===== config.mk =====
export PLATFORM = ihp-sg13g2
export DESIGN_NAME = dcache_qspi_fill_flat
export DESIGN_NICKNAME = d
export VERILOG_FILES = /design/src/rtl/dcache_qspi_fill_if.sv /design/src/rtl/dcache_qspi_fill.sv /design/src/flat_wrapper.sv
export SDC_FILE = /design/constraint.sdc
export NUM_CORES = 1
export LEC_CHECK = 0
export ABC_CLOCK_PERIOD_IN_PS = 2200
export BUFFER_PORTS_ARGS = -buffer_cell sg13g2_buf_2
export CAP_MARGIN = 20
export CORE_MARGIN = 20
export CORE_UTILIZATION = 45
export DETAILED_ROUTE_END_ITERATION = 8
export SYNTH_ARGS = -nofsm -noshare
export SYNTH_HDL_FRONTEND = slang
export SYNTH_SLANG_ARGS = --single-unit

===== constraint.sdc =====
create_clock -name clk -period 2.2 [get_ports clk]
set_clock_uncertainty 0.1 [all_clocks]
set_input_delay 0.22 -clock clk [delete_from_list [all_inputs] [get_ports clk]]
set_output_delay 0.22 -clock clk [all_outputs]
set_load 0.05 [all_outputs]

===== src/rtl/dcache_qspi_fill_if.sv =====
// Cache-side line port of dcache_qspi_fill.
// The cache (master) raises pull/push with the line tag and supplies dwrite
// nibbles while rstrobe_d is high. The fill engine (slave) returns dread
// nibbles while wstrobe_d is high and reports busy/done.
interface dcache_qspi_fill_if #(
    parameter int PA = 22
);
    logic            pull;
    logic            push;
    logic [PA-3:0]   tag;
    logic [3:0]      dwrite;
    logic [3:0]      dread;
    logic            rstrobe_d;
    logic            wstrobe_d;
    logic            busy;
    logic            done;

    modport master (
        output pull, push, tag, dwrite,
        input  dread, rstrobe_d, wstrobe_d, busy, done
    );

    modport slave (
        input  pull, push, tag, dwrite,
        output dread, rstrobe_d, wstrobe_d, busy, done
    );
endinterface


===== src/rtl/dcache_qspi_fill.sv =====
// dcache_qspi_fill: memory-side engine for the data cache nibble line port.
// Line fills (pull) read a 4-byte line from a quad-mode PSRAM and stream it
// into the cache as an 8-cycle wstrobe_d burst; write-backs (push) first
// collect an 8-cycle rstrobe_d burst from the cache, then write it out.
// One SCK period is two clk cycles: phase 0 (sck=0, dout changes) and
// phase 1 (sck=1); qspi_din is captured on the clk edge that ends phase 1.
// Optional feature macro: QSPI_CS_GAP_EN stretches the closing cs_n-high
// gap to CS_GAP clks, with done in the last of them.
module dcache_qspi_fill #(
    parameter int         LINE_LENGTH = 4,
    parameter int         PA          = 22,
    parameter logic [7:0] CMD_READ    = 8'hEB,
    parameter logic [7:0] CMD_WRITE   = 8'h38,
    parameter int         DUMMY       = 6,
    parameter int         CS_GAP      = 4
) (
    input  logic                clk,
    input  logic                reset_n,
    dcache_qspi_fill_if.slave   cif,
    output logic                qspi_cs_n,
    output logic                qspi_sck,
    output logic [3:0]          qspi_dout,
    output logic                qspi_oe,
    input  logic [3:0]          qspi_din
);

    localparam int NIBBLES   = 2 * LINE_LENGTH;
    localparam int CMD_CLKS  = 4;
    localparam int ADDR_CLKS = 12;
    localparam int WAIT_CLKS = 2 * DUMMY;
    localparam int DATA_CLKS = 2 * NIBBLES;
`ifdef QSPI_CS_GAP_EN
    localparam int GAP_CLKS  = CS_GAP;
`else
    // CS_GAP has no effect in this build; the closing gap is one clk.
    localparam int GAP_CLKS  = 1 + 0 * CS_GAP;
`endif
    localparam int CNT_W     = 8;

    typedef enum logic [2:0] {
        S_IDLE,
        S_LOAD,
        S_CMD,
        S_ADDR,
        S_WAIT,
        S_DATA,
        S_DRAIN,
        S_GAP
    } state_t;

    state_t           state;
    state_t           state_nx;
    logic [CNT_W-1:0] cnt;
    logic             cnt_clr;
    logic             is_push;
    logic [PA-3:0]    tag_q;
    logic [3:0]       line_buf [NIBBLES];
    logic [23:0]      addr24;
    logic [7:0]       opcode;
    logic [3:0]       addr_nib;

    logic             cs_n_c;
    logic             sck_c;
    logic             oe_c;
    logic [3:0]       dout_c;
    logic             rstrobe_c;
    logic             wstrobe_c;
    logic [3:0]       dread_c;
    logic             busy_c;
    logic             done_c;

    assign addr24 = {{(24 - PA){1'b0}}, tag_q, 2'b00};
    assign opcode = is_push ? CMD_WRITE : CMD_READ;

    // Address nibble for the current ADDR SCK cycle, most significant first.
    always_comb begin
        addr_nib = 4'h0;
        case (cnt[3:1])
            3'd0:    addr_nib = addr24[23:20];
            3'd1:    addr_nib = addr24[19:16];
            3'd2:    addr_nib = addr24[15:12];
            3'd3:    addr_nib = addr24[11:8];
            3'd4:    addr_nib = addr24[7:4];
            3'd5:    addr_nib = addr24[3:0];
            default: addr_nib = 4'h0;
        endcase
    end

    // State register and per-phase clk counter; the counter restarts at
    // every phase transition so it never spills into the next phase.
    always_ff @(posedge clk or negedge reset_n) begin
        if (!reset_n) begin
            state <= S_IDLE;
            cnt   <= '0;
        end else begin
            state <= state_nx;
            cnt   <= cnt_clr ? '0 : cnt + 1'b1;
        end
    end

    // Request latch: direction and line tag are captured only when idle.
    always_ff @(posedge clk or negedge reset_n) begin
        if (!reset_n) begin
            is_push <= 1'b0;
            tag_q   <= '0;
        end else if (state == S_IDLE && (cif.push || cif.pull)) begin
            is_push <= cif.push;
            tag_q   <= cif.tag;
        end
    end

    // Line buffer: filled from the cache in LOAD, from the PSRAM in read DATA.
    always_ff @(posedge clk or negedge reset_n) begin
        if (!reset_n) begin
            for (int i = 0; i < NIBBLES; i++) begin
                line_buf[i] <= 4'h0;
            end
        end else if (state == S_LOAD) begin
            line_buf[cnt[2:0]] <= cif.dwrite;
        end else if (state == S_DATA && !is_push && cnt[0]) begin
            line_buf[cnt[3:1]] <= qspi_din;
        end
    end

    // Next-state and output decode from state and phase counter.
    always_comb begin
        state_nx  = state;
        cnt_clr   = 1'b0;
        cs_n_c    = 1'b1;
        sck_c     = 1'b0;
        oe_c      = 1'b0;
        dout_c    = 4'h0;
        rstrobe_c = 1'b0;
        wstrobe_c = 1'b0;
        dread_c   = 4'h0;
        done_c    = 1'b0;
        busy_c    = (state != S_IDLE);
        case (state)
            S_IDLE: begin
                cnt_clr = 1'b1;
                if (cif.push) begin
                    state_nx = S_LOAD;
                end else if (cif.pull) begin
                    state_nx = S_CMD;
                end
            end
            S_LOAD: begin
                rstrobe_c = 1'b1;
                if (cnt == CNT_W'(NIBBLES - 1)) begin
                    state_nx = S_CMD;
                    cnt_clr  = 1'b1;
                end
            end
            S_CMD: begin
                cs_n_c = 1'b0;
                sck_c  = cnt[0];
                oe_c   = 1'b1;
                dout_c = cnt[1] ? opcode[3:0] : opcode[7:4];
                if (cnt == CNT_W'(CMD_CLKS - 1)) begin
                    state_nx = S_ADDR;
                    cnt_clr  = 1'b1;
                end
            end
            S_ADDR: begin
                cs_n_c = 1'b0;
                sck_c  = cnt[0];
                oe_c   = 1'b1;
                dout_c = addr_nib;
                if (cnt == CNT_W'(ADDR_CLKS - 1)) begin
                    state_nx = is_push ? S_DATA : S_WAIT;
                    cnt_clr  = 1'b1;
                end
            end
            S_WAIT: begin
                cs_n_c = 1'b0;
                sck_c  = cnt[0];
                if (cnt == CNT_W'(WAIT_CLKS - 1)) begin
                    state_nx = S_DATA;
                    cnt_clr  = 1'b1;
                end
            end
            S_DATA: begin
                cs_n_c = 1'b0;
                sck_c  = cnt[0];
                oe_c   = is_push;
                dout_c = is_push ? line_buf[cnt[3:1]] : 4'h0;
                if (cnt == CNT_W'(DATA_CLKS - 1)) begin
                    state_nx = is_push ? S_GAP : S_DRAIN;
                    cnt_clr  = 1'b1;
                end
            end
            S_DRAIN: begin
                cs_n_c    = 1'b0;
                wstrobe_c = 1'b1;
                dread_c   = line_buf[cnt[2:0]];
                if (cnt == CNT_W'(NIBBLES - 1)) begin
                    state_nx = S_GAP;
                    cnt_clr  = 1'b1;
                end
            end
            S_GAP: begin
                done_c = (cnt == CNT_W'(GAP_CLKS - 1));
                busy_c = !done_c;
                if (done_c) begin
                    state_nx = S_IDLE;
                    cnt_clr  = 1'b1;
                end
            end
            default: begin
                state_nx = S_IDLE;
                cnt_clr  = 1'b1;
            end
        endcase
    end

    assign qspi_cs_n     = cs_n_c;
    assign qspi_sck      = sck_c;
    assign qspi_oe       = oe_c;
    assign qspi_dout     = dout_c;
    assign cif.rstrobe_d = rstrobe_c;
    assign cif.wstrobe_d = wstrobe_c;
    assign cif.dread     = dread_c;
    assign cif.busy      = busy_c;
    assign cif.done      = done_c;

endmodule


===== src/flat_wrapper.sv =====
// flat-port wrapper written by rule: the top's interface ports become plain ports
module dcache_qspi_fill_flat 
#(
    parameter int         LINE_LENGTH = 4,
    parameter int         PA          = 22,
    parameter logic [7:0] CMD_READ    = 8'hEB,
    parameter logic [7:0] CMD_WRITE   = 8'h38,
    parameter int         DUMMY       = 6,
    parameter int         CS_GAP      = 4
)
  (clk, reset_n, qspi_cs_n, qspi_sck, qspi_dout, qspi_oe, qspi_din, cif_pull, cif_push, cif_tag, cif_dwrite, cif_dread, cif_rstrobe_d, cif_wstrobe_d, cif_busy, cif_done);
  dcache_qspi_fill_if #(.PA(PA)) cif_i ();
  input  logic clk;
  input  logic reset_n;
  output logic qspi_cs_n;
  output logic qspi_sck;
  output logic [3:0] qspi_dout;
  output logic qspi_oe;
  input  logic [3:0] qspi_din;
  input wire logic [$bits(cif_i.pull)-1:0] cif_pull;
  input wire logic [$bits(cif_i.push)-1:0] cif_push;
  input wire logic [$bits(cif_i.tag)-1:0] cif_tag;
  input wire logic [$bits(cif_i.dwrite)-1:0] cif_dwrite;
  output wire logic [$bits(cif_i.dread)-1:0] cif_dread;
  output wire logic [$bits(cif_i.rstrobe_d)-1:0] cif_rstrobe_d;
  output wire logic [$bits(cif_i.wstrobe_d)-1:0] cif_wstrobe_d;
  output wire logic [$bits(cif_i.busy)-1:0] cif_busy;
  output wire logic [$bits(cif_i.done)-1:0] cif_done;
  assign cif_i.pull = cif_pull;
  assign cif_i.push = cif_push;
  assign cif_i.tag = cif_tag;
  assign cif_i.dwrite = cif_dwrite;
  assign cif_dread = cif_i.dread;
  assign cif_rstrobe_d = cif_i.rstrobe_d;
  assign cif_wstrobe_d = cif_i.wstrobe_d;
  assign cif_busy = cif_i.busy;
  assign cif_done = cif_i.done;
  dcache_qspi_fill #(.LINE_LENGTH(LINE_LENGTH), .PA(PA), .CMD_READ(CMD_READ), .CMD_WRITE(CMD_WRITE), .DUMMY(DUMMY), .CS_GAP(CS_GAP)) u_core (.clk(clk), .reset_n(reset_n), .cif(cif_i), .qspi_cs_n(qspi_cs_n), .qspi_sck(qspi_sck), .qspi_dout(qspi_dout), .qspi_oe(qspi_oe), .qspi_din(qspi_din));
endmodule

Word-level counts from Yosys, hierarchy flattened
Cells that the tools add are included.
Cells by class
  equal/unequal tests: 24
  order comparisons: 4
  muxes and demuxes: 46
  bitwise logic cells: 2
  add/sub/neg operators: 1
  reductions and logical operators: 19
Operators by type and width (count)
  32-bit bitwise mux: 2
  32-bit two-way mux: 2
  4-bit two-way mux: 9
  3-bit two-way mux: 9
  4-bit binary-select mux with 3-bit select: 2
  4-bit demux with 3-bit select: 2
  3-bit one-hot mux with 8 select lines: 1
  4-bit one-hot mux with 6 select lines: 1
  3-bit == test (second input constant): 6
  8-bit by 4-bit == test with 1-bit output (second input constant): 2
  8-bit two-way mux: 2
  1-bit two-way mux: 13
  3-bit by 2-bit == test with 1-bit output (second input constant): 4
  4-bit one-hot mux with 3 select lines: 1
  2-bit by 1-bit != test with 1-bit output (second input constant): 5
  8-bit by 1-bit adder with 8-bit output (second input constant): 1
  8-bit by 2-bit == test with 1-bit output (second input constant): 1
  8-bit by 3-bit == test with 1-bit output (second input constant): 1
  4-bit >= comparator (second input constant): 2
  8-bit logical NOT: 1
  4-bit by 1-bit less-than comparator with 1-bit output (second input constant): 2
  3-bit inverter with 4-bit output: 2
  8-bit AND reduction: 1
  3-bit by 1-bit == test with 1-bit output (second input constant): 2
  other kinds (13): 22
Storage, ports and cells
  logic and storage cells: 108
  register bits: 64
  bits of input ports: 32

Longest topological paths before layout
Gate-level depths: netlist (run 1).
  word-level depth: 8
  mapped depth: 8
  mapped depth without buffers: 6

Worst setup path after synthesis (run 1)
OpenSTA, ideal clock, no wires.
  path type: reg2out
  start: register u_core.cnt[4]
  end: output cif_busy
  arrival time: 1.281 ns
  path buffers: 1
  slack: 0.599 ns
  stages on the path, launching flop included: 6
  cells stage by stage: dfrbpq_1 or4_1 nor4_2 or2_1 buf_2 inv_1
On the way
  cells in the longest elaborated chain, start to end: 3
RTL lines
  start, declared: line dcache_qspi_fill.sv:53  | logic [CNT_W-1:0] cnt;
  start signal, assigned: line dcache_qspi_fill.sv:97  | cnt <= cnt_clr ? '0 : cnt + 1'b1;
  8-bit logical NOT: line dcache_qspi_fill.sv:202  | done_c = (cnt == CNT_W'(GAP_CLKS - 1));
  1-bit logical NOT: line dcache_qspi_fill.sv:203  | busy_c = !done_c;
  1-bit two-way mux: line dcache_qspi_fill.sv:138  | case (state)
  end, declared: line flat_wrapper.sv:27  | output wire logic [$bits(cif_i.busy)-1:0] cif_busy;
No other way between the ends.

Worst setup path after layout (run 1)
  start: register u_core.cnt[2]
  end: output cif_dread[2]
On the way
  cells in the longest elaborated chain, start to end: 5
RTL lines
  3-bit inverter with 4-bit output (implied by the code): line dcache_qspi_fill.sv:195  | dread_c = line_buf[cnt[2:0]];
  4-bit binary-select mux with 3-bit select: line dcache_qspi_fill.sv:195
  4-bit two-way mux (implied by the code) (2 in a row): line dcache_qspi_fill.sv:195
  4-bit two-way mux: line dcache_qspi_fill.sv:138
  end, declared: line flat_wrapper.sv:24  | output wire logic [$bits(cif_i.dread)-1:0] cif_dread;
No other way between the ends. The select of a mux whose other input is x is not followed.

==> summary.md, run 1 <==
| Metric | Value |
|---|---|
| GP Congestion | `0.497` |
| Worst slack, placed | `546 ps` |
| Crit path DAT | `1700 ps` |
| Violated checks | `max-fanout violations` |
| Setup CP Type | `reg2out` |
| Slew Limit Fails | `0` |
| Commonest cells post-synth | `64 x dfrbpq_1, 49 x a22oi_1, 43 x nand2_1` |
| Gr usage total | `0.0767` |
| Root Driver | `buf_4` |
| Max cap viols | `0` |
| Share of the synthesized area in the top cell type | `0.415` |
| CTS-repair resized insts | `0` |
| Int Pwr | `2210 µW` |
| Sw frac | `0.153` |
| WL final | `16100 µm` |
| Hpwl dp | `12300 µm` |
| Top Ports | `47` |
| Share of cells above drive strength 1 | `0.178` |
| Part of the power in registers | `0.616` |
| Reg clk slew, reported paths | `30 ps` |
| Period Utilization, post-route | `0.917` |
| Cell accounting for the most synthesized area | `dfrbpq_1` |
| Post-synthesis instance area | `7560 µm²` |
| Well Taps | `0` |
| Status | `complete, but fails checks` |
| Die Wd | `170 µm` |
| Post-Syn Nets | `471` |
| CTS tree | `built` |
| Residual DRC count | `0` |
| Total CTS buffers | `17` |
| Mean area per synthesized cell | `roughly 17 µm²` |
| Unique masters post-synth | `37` |
| Worst Setup Slack, final | `184 ps` |
| CTS max path bufs | `2` |
| Crit-path cells | `buf_1, buf_2, nand2b_1, nor2_2, a22oi_1, nand3_1, and2_1, buf_2` |
| Fmax | `496 MHz` |
| Total Negative Setup Slacks | `0 ps` |
| Critical Path Slowest Stage Cell | `dfrbpq_1` |
| ANT cells | `0` |
| Average routed wire per standard cell | `slightly above 30 µm` |
| Slew margin rel. | `0.845` |
| Starting Density | `0.470` |
| Register area share after synthesis | `0.415` |
| Post-synthesis sequential element count | `64` |
| Vias | `~3.7k` |
| Power density over the cells | `approximately 310 nW/µm²` |
| Crit end category | `output port` |
| Nets | `562` |
| Cell with the most instances after synthesis | `dfrbpq_1` |
| H-tree levels | `4` |
| Worst skew pair latency | `330 ps` |
| Finish-stage setup viols | `0` |
| Via density | `7.10` |
| Top FF cell, synth | `dfrbpq_1` |
| Tightest Pin Transition | `approximately 390 ps` |
| Core Region | `16100 µm²` |
| Largest net degree at the start of global routing | `17` |
| Max-fanout violation count | `1` |
| CP Launch Type | `flop` |
| Post-DRT Antenna Nets | `0` |
| First-pass DRT Iterations | `5` |
| Synth top area cells | `dfrbpq_1 41%, mux2_1 7.9%, a22oi_1 7.0%` |
| Final worst path period need | `2020 ps` |
| Synth Warn # | `1` |
| CP max FO | `8` |
| Initial drt markers | `between 200 and 250` |
| Hold Crit Class | `in2async` |
| CP most frequent cell | `buf_2` |
| Final Hold Viols | `0` |
| Residual overflow from global routing | `0` |
| NetSw | `between 400 and 500 µW` |
| Postcts setup bufs | `0` |
| Initial antenna violation count | `0` |
| LEAKAGE | `0.532 µW` |
| CP max stage delay | `230 ps` |
| CTS Sinks | `64` |
| Clock Power Share | `0.334` |
| Synth-to-Final Area Change | `12.0%` |
| Mapped Cells | `about 440` |
| Die Ht | `170 µm` |
| Worst VDD drop | `0.00751 V` |
| Worst Path Required | `approximately 1900 ps` |
| Site row count | `33` |
| Vias in the first global route | `3704` |
| PortBufs | `46` |
| Combinational Power Share | `0.050` |
| DIE AREA | `~29000 µm²` |
| Unrepaired setup endpoints after global routing | `no` |
| First-pass GRT wire length | `24800 µm` |
## state kept, by name (all words and copies together) (netlist names)
| register | flops |
|---|---|
| u_core.tag_q | 20 |
| u_core.line_buf | 32 |
| u_core.cnt | 8 |
| u_core.state | 3 |
| u_core.is_push | 1 |
## critical path: cells and delay by family, from the launching register on
family | cells | cell delay, ps
AOI/OAI and AO/OA | 1 | 90
buffers and inverters | 3 | 540
DFF | 1 | 230
and+or+nand+nor | 4 | 500
## kinds of logic after synthesis
logic type      count (synthesis)  share of synthesized area
simple gates                  145                      0.177
compound gates                119                      0.164
flops                          64                      0.415
buf+inv                        58                     0.0895
mux                            45                      0.140
xor+xnor                        8                     0.0154
## metrics by stage
stage | power, µW | cell area, µm² | utilization | instances | hold slack [ps]
after global routing | 2680 | 8480 | 0.526 | 528 | 13.2
after detailed placement | 1730 | 7740 | 0.481 | 490 | 192
after global placement | 1730 | 7740 | 0.481 | 490 | 190
final | 2610 | 8480 | 0.526 | 528 | 29.9
after floorplan | 1680 | 7560 | - | 439 | 170
after CTS | 2620 | 8480 | 0.526 | 528 | 11.7
## cell usage in the layout (no fill, tap or decap), drive strengths merged, types with 2 or more instances in the layout
master         n
nor2b         10
nand2         43
nor4           6
a21oi         14
mux4          12
a21o           7
o21ai         41
mux2          33
nand3         11
buf          107
and2          11
or4            2
xor2           3
xnor2          5
nand2b        11
nor2          30
nor3          12
or2            5
a22oi         49
dfrbpq        64
a221oi         8
inv           19
dlygate4sd3   21
## final cells by class
type                       count  area (µm²)
inverter                      19         111
sequential                    64        3140
clock buffer                  17         392
fill                         883        7630
multi-input combinational    317        3750
timing repair buffer         111        1090
## power by group through the flow
stage	clock (µW)	combinational, µW	sequential (µW)
after floorplan	0	64.4	1610
after global placement	0	105	1620
after detailed placement	0	107	1620
after CTS	881	131	1610
after global routing	930	144	1610
final	873	132	1610
## per-layer routing
metal | global-route usage | wire length, µm
Metal5 | 0.00124 | 83
Metal2 | 0.194 | 8290
Metal4 | 0 | 658
Metal3 | 0.120 | 7020
## what timing repair did
| action | CTS | global route |
|---|---|---|
| endpoints found under the setup margin | 0 | 0 |
| hold endpoints to repair | 21 | 0 |
| hold buffers | 21 | 0 |
## path summary, 6_finish.rpt
path	to	slack, ps	startpoint	depth (start not counted)
max in group asynchronous	u_core.cnt[7]	1370	reset_n	4
worst max-delay path	cif_dread[2]	180	u_core.cnt[2]	8
worst max register to register	u_core.line_buf[19]	540	u_core.cnt[2]	6
worst min-delay path	u_core.cnt[3]	30	reset_n	1
min in group clk	u_core.is_push	30	cif_pull	4
worst min register to register	u_core.line_buf[3]	200	u_core.line_buf[3]	2
(Power assumes the default switching activity.)
==> run 2, diff against run 1 <==
- CELL_PAD_IN_SITES_DETAIL_PLACEMENT: unset -> 0
- CELL_PAD_IN_SITES_GLOBAL_PLACEMENT: unset -> 1
- PLACE_DENSITY_LB_ADDON: unset -> 0.1
==> run 2 against run 1 <==
The flow still finishes with violations (max-fanout violations). Clock power rose by 1%. Register-to-register slack barely moved. Hold slack improved by 3.8 ps. Core utilization did not move. Sequential cell count did not move.
==> summary.md, run 2 (synthesis results as in run 1) <==
| Metric | Value |
|---|---|
| Final worst path period need | `between 1500 and 2000 ps` |
| Power density over the cells | `309 nW/µm²` |
| Area of the multi-input gates | `3750 µm²` |
| Filler cells | `920` |
| Initial drt markers | `226` |
| Reg-to-reg setup timing slack | `550 ps` |
| First-pass GRT wire length | `25200 µm` |
| Initial antenna violation count | `0` |
| Most common cell after layout, fill and taps aside | `dfrbpq_1` |
| Residual DRC count | `0` |
| Slew margin rel. | `0.847` |
| Regs by FF count | `u_core.line_buf: 32 flops, u_core.tag_q: 20 flops, u_core.cnt: 8 flops` |
| Vias | `~3.6k` |
| Largest net degree at the start of global routing | `17` |
| Period Utilization, post-route | `0.885` |
| Register area | `3140 µm²` |
| CP Depth | `7` |
| Worst Hold Endpoint | `u_core.is_push` |
| Hpwl dp | `12600 µm` |
| Reg with most FFs | `u_core.line_buf` |
| Post-DRT Antenna Nets | `0` |
| CP max FO | `8` |
| Die Wd | `170 µm` |
| Final Hold Viols | `0` |
| GP Congestion | `0.490` |
| Worst skew pair latency | `330 ps` |
| H-tree levels | `4` |
| CP max stage delay | `260 ps` |
| Post-route cell area | `8480 µm²` |
| Synth-to-Final Area Change | `12.0%` |
| Worst hold stages | `4` |
| Vias in the first global route | `3714` |
| Worst VDD drop | `0.00617 V` |
| Residual overflow from global routing | `0` |
| Worst slack, placed | `597 ps` |
| Commonest non-fill, non-tap cells in the layout | `64 x dfrbpq_1, 49 x a22oi_1, 49 x buf_2, 43 x nand2_1` |
| Root Driver | `buf_4` |
| Gr usage total | `0.0783` |
| Worst Setup Slack, final | `~250 ps` |
| Site row count | `33` |
| RR Endpoint | `u_core.line_buf[18]` |
| LEAKAGE | `0.526 µW` |
| Tightest Pin Transition | `384 ps` |
| Unrepaired setup endpoints after global routing | `no` |
| ANT cells | `0` |
| Fmax | `514 MHz` |
| Bufs and invs on worst path | `3` |
| Crit end category | `output port` |
| Crit path DAT | `approximately 1600 ps` |
| FF-to-FF Start | `u_core.cnt[2]` |
| Max cap viols | `0` |
| CTS max path bufs | `2` |
| Share of cells above drive strength 1 | `0.178` |
| Starting Density | `0.470` |
| Critical Path Slowest Stage Cell | `dfrbpq_1` |
| First-pass DRT Iterations | `4` |
| Finish-stage setup viols | `0` |
| Placed inst area | `7740 µm²` |
| HP Start | `cif_pull` |
| R2r worst-path depth | `6` |
| Violated checks | `max-fanout violations` |
| Status | `complete, but fails checks` |
| Crit-path cells | `buf_1, buf_1, and2_1, a22oi_1, nand3_1, and2_1, buf_2` |
| CP Launch Type | `flop` |
| Nets | `approximately 560` |
| Max reg flops | `32` |
| WL final | `16500 µm` |
| CTS Sinks | `64` |
| Total CTS buffers | `17` |
| Max-fanout violation count | `1` |
| Via density | `6.82` |
| Reg clk slew, reported paths | `~30 ps` |
| PortBufs | `46` |
| DIE AREA | `28800 µm²` |
| Die Ht | `170 µm` |
| Top Ports | `47` |
| Postcts setup bufs | `0` |
| Average routed wire per standard cell | `31.2 µm` |
| Worst Path Required | `about 1900 ps` |
| Setup CP Type | `reg2out` |
| Well Taps | `0` |
| CTS tree | `built` |
| Slew Limit Fails | `0` |
| Total Negative Setup Slacks | `0 ps` |
| Cell family with most CP delay | `buffers and inverters` |
| Hold Crit Class | `in2reg` |
| Fin util | `0.526` |
| Core Region | `about 16000 µm²` |
==> run 2: cell counts in the layout (fill, tap and decap cells not counted) <==
Identical to the previous run, type by type.
==> run 2: cell type report <==
| type | instances | area share |
|---|---|---|
| Multi-Input combinational cell | 317 | 0.443 |
| Sequential cell | 64 | 0.370 |
| Timing Repair Buffer | 111 | 0.128 |
| Clock buffer | 17 | 0.0462 |
| Inverter | 19 | 0.0131 |
==> run 2: report_power, final <==
| part | internal [µW] | total [µW] | switching, µW |
|---|---|---|---|
| logic | 76.0 | 131 | 54.5 |
| clock network | 547 | 884 | 336 |
| registers | 1590 | 1610 | 17.6 |
| total | 2210 | 2620 | 408 |
==> run 2: timing repair <==
item / CTS / global route
hold endpoints to repair: 21 / 0
gates resized for setup: 0 / 0
hold buffers: 21 / 0
==> run 2: through the flow <==
step / hold WS, ps / total power (µW) / cells
floorplan: 170 / 1680 / 439
global placement: 186 / 1730 / 490
detailed placement: 190 / 1730 / 490
CTS: 19.0 / 2640 / 528
global route: 8.37 / 2700 / 528
finish: 33.7 / 2620 / 528
==> run 2: worst max path at each step <==
stage	slack [ps]	end	from
after floorplan	600	cif_busy	u_core.cnt[4]
after global placement	600	cif_dread[2]	u_core.cnt[0]
after detailed placement	600	cif_dread[2]	u_core.cnt[0]
after CTS	240	cif_dread[2]	u_core.cnt[0]
after global routing	130	cif_dread[2]	u_core.cnt[0]
final	250	cif_dread[2]	u_core.cnt[0]
==> run 2: layer usage <==
layer   global-route usage  routed length [µm]  vias to the layer above
Metal5                   0                   0                        -
Metal4                   0                 613                        0
Metal3               0.122                7330                       88
Metal2               0.201                8520                     1687
Metal1                   -                   -                     1828
==> run 2: worst register-to-register path: cells and delay by family (launching register included) <==
family | cells | stage delay [ps]
flip-flops | 1 | 270
AO/OA/AOI/OAI | 2 | 430
AND/OR/NAND/NOR | 2 | 410
buffers and inverters | 2 | 310
==> run 3, diff against run 2 <==
- ABC_AREA: unset -> 1
- SETUP_SLACK_MARGIN: unset -> 0.4
==> run 3 against run 2 <==
The flow still finishes with violations (max-fanout violations). Global-route usage up 0.61 points. Area after synthesis decreased by 5.7%. Fmax increased by 13%. Sequential power up 61%. Via count rose by 6.2%. Routed wire length rose by 4.9%. Core utilization rose by 3.4 points. Critical path type unchanged. Critical endpoint is now qspi_dout[0]. Highest routed layer is now Metal5.
==> summary.md, run 3 <==
| Metric | Value |
|---|---|
| Fmax | `581 MHz` |
| Share of the synthesized area in the top cell type | `0.439` |
| Register area share after synthesis | `0.439` |
| Mean area per synthesized cell | `15.1 µm²` |
| Post-synthesis instance area | `7140 µm²` |
| Unrepaired setup endpoints after global routing | `yes` |
| Root Driver | `buf_4` |
| Hpwl dp | `12900 µm` |
| Post-Syn Nets | `504` |
| DIE AREA | `27500 µm²` |
| Int Pwr | `3700 µW` |
| Worst Setup Slack, final | `479 ps` |
| Unique masters post-synth | `32` |
| Gr usage total | `0.0844` |
| Starting Density | `0.469` |
| Nets | `614` |
| Vias in the first global route | `3946` |
| Average routed wire per standard cell | `slightly below 30 µm` |
| Worst Path Required | `1880 ps` |
| Core Region | `roughly 15000 µm²` |
| GP Congestion | `0.524` |
| Cell with the most instances after synthesis | `nand2_1` |
| Largest net degree at the start of global routing | `17` |
| Worst VDD drop | `0.0105 V` |
| CP Launch Type | `flop` |
| FF-to-FF Start | `u_core.state[1]` |
| Reg-to-reg setup timing slack | `620 ps` |
| Cell accounting for the most synthesized area | `dfrbpq_1` |
| Regs by FF count | `u_core.line_buf: 32 flops, u_core.tag_q: 20 flops, u_core.cnt: 8 flops` |
| WL final | `17300 µm` |
| Tightest Pin Transition | `between 400 and 500 ps` |
| Combinational Power Share | `0.385` |
| Max-fanout violation count | `1` |
| Total Negative Setup Slacks | `0 ps` |
| Site row count | `32` |
| Residual overflow from global routing | `0` |
| Synth-to-Final Area Change | `19.3%` |
| Die Ht | `166 µm` |
| Via density | `6.60` |
| Slew margin rel. | `0.806` |
| Initial drt markers | `298` |
| Total CTS buffers | `17` |
| Share of cells above drive strength 1 | `0.219` |
| CTS tree | `built` |
| Register area | `3150 µm²` |
| Die Wd | `166 µm` |
| Crit end category | `output port` |
| Status | `complete, but fails checks` |
| Reg with most FFs | `u_core.line_buf` |
| Area of the multi-input gates | `3400 µm²` |
| Synth Warn # | `1` |
| Synth top area cells | `dfrbpq_1 44%, nand2_1 10%, a22oi_1 9.0%` |
| Reg clk slew, reported paths | `30 ps` |
| Residual DRC count | `0` |
| Post-synthesis sequential element count | `64` |
| LEAKAGE | `0.472 µW` |
| First-pass GRT wire length | `about 26000 µm` |
| CTS max path bufs | `2` |
| Vias | `3827` |
| CP max FO | `8` |
| ANT cells | `0` |
| NetSw | `1950 µW` |
| Worst slack, placed | `~560 ps` |
| Violated checks | `max-fanout violations` |
| Filler cells | `860` |
| Final worst path period need | `roughly 1700 ps` |
| CTS Sinks | `64` |
| Placed inst area | `7330 µm²` |
| Crit path DAT | `1400 ps` |
| Period Utilization, post-route | `0.782` |
| Commonest non-fill, non-tap cells in the layout | `96 x nand2_1, 59 x a22oi_1, 58 x dfrbpq_1, 43 x buf_1, 42 x buf_2` |
| Clock Power Share | `0.155` |
| Mapped Cells | `472` |
| H-tree levels | `4` |
| Max cap viols | `0` |
| Slew Limit Fails | `0` |
| Setup CP Type | `reg2out` |
| Final Hold Viols | `0` |
| Top FF cell, synth | `dfrbpq_1` |
| Part of the power in registers | `0.459` |
| Well Taps | `0` |
| Hold Crit Class | `in2async` |
| RR Endpoint | `u_core.cnt[2]` |
| Sw frac | `0.345` |
| Initial antenna violation count | `0` |
| Top Ports | `47` |
| Most common cell after layout, fill and taps aside | `nand2_1` |
| Post-route cell area | `~8500 µm²` |
| Post-DRT Antenna Nets | `0` |
| Power density over the cells | `663 nW/µm²` |
| Max reg flops | `32` |
| First-pass DRT Iterations | `4` |
| R2r worst-path depth | `8` |
| Commonest cells post-synth | `100 x nand2_1, 64 x dfrbpq_1, 59 x a22oi_1` |
| PortBufs | `46` |
| Finish-stage setup viols | `0` |
| Worst skew pair latency | `330 ps` |
run 3: cell types whose count changed in the layout (fill, tap and decap cells not counted), sizes merged, moves of 7 or more:
cell,delta
mux4,-12
nand3,+12
and2,-10
nor2,+9
nand2b,-9
a22oi,+10
nand2,+62
buf,+14
a21oi,+7
mux2,-13
run 3: metal layers:
layer / global-route usage / wire length (µm) / vias up
Metal5: 0 / 46 / -
Metal3: 0.143 / 8030 / 131
Metal2: 0.198 / 8280 / 1794
Metal1: - / - / 1896
Metal4: 0.00341 / 901 / 6
run 3: stage by stage:
step           total power, µW  utilization  hold WS (ps)  instances
3_3_place_gp              4480        0.482           188        519
4_1_cts                   5520        0.544          34.5        565
3_5_place_dp              4490        0.482           197        519
5_1_grt                   5970        0.560          26.6        580
2_1_floorplan             4040            -           165        472
6_report                  5650        0.560          40.9        580
run 3: worst max-delay path: stages (launching register included):
cell and delay [ps]:
dfrbpq_2 220, buf_8 100, inv_8 30, nand2_2 70, inv_4 50, buf_8 80
a22oi_1 80, nand3_1 110, nand3_1 90, nand3_1 130, buf_8 130
run 3: final cells by class:
type,instances,area share
inverters,25,0.0241
clock buffers,17,0.0460
flip-flops and latches,64,0.369
multi-input cells,349,0.399
repair buffers,125,0.162
run 3: cell families after synthesis:
logic type      share of synthesized area
xor+xnor                           0.0163
compound gates                      0.173
flops                               0.439
simple gates                        0.229
buf+inv                            0.0916
mux                                0.0509
run 3: repair_timing:
item,CTS,global route
endpoints found under the hold margin,21,0
setup endpoints to repair,9,9
cloned,0,0
setup buffers,8,15
resized for setup,38,26
pin swaps,5,14
hold buffers,21,0
run 3: worst max-delay path by stage:
stage | end | depth (start not counted) | start
final | qspi_dout[0] | 10 | u_core.cnt[1]
after global placement | qspi_dout[2] | 9 | u_core.cnt[1]
after CTS | qspi_dout[3] | 9 | u_core.cnt[3]
after detailed placement | qspi_dout[2] | 9 | u_core.cnt[1]
after floorplan | u_core.cnt[2] | 10 | u_core.cnt[1]
after global routing | qspi_dout[3] | 8 | u_core.cnt[1]
run 3: power groups by stage:
stage / clock (µW) / sequential, µW / combinational [µW]
floorplan: 0 / 2420 / 1610
global placement: 0 / 2590 / 1890
detailed placement: 0 / 2590 / 1900
CTS: 893 / 2590 / 2040
global route: 945 / 2650 / 2380
finish: 877 / 2600 / 2180
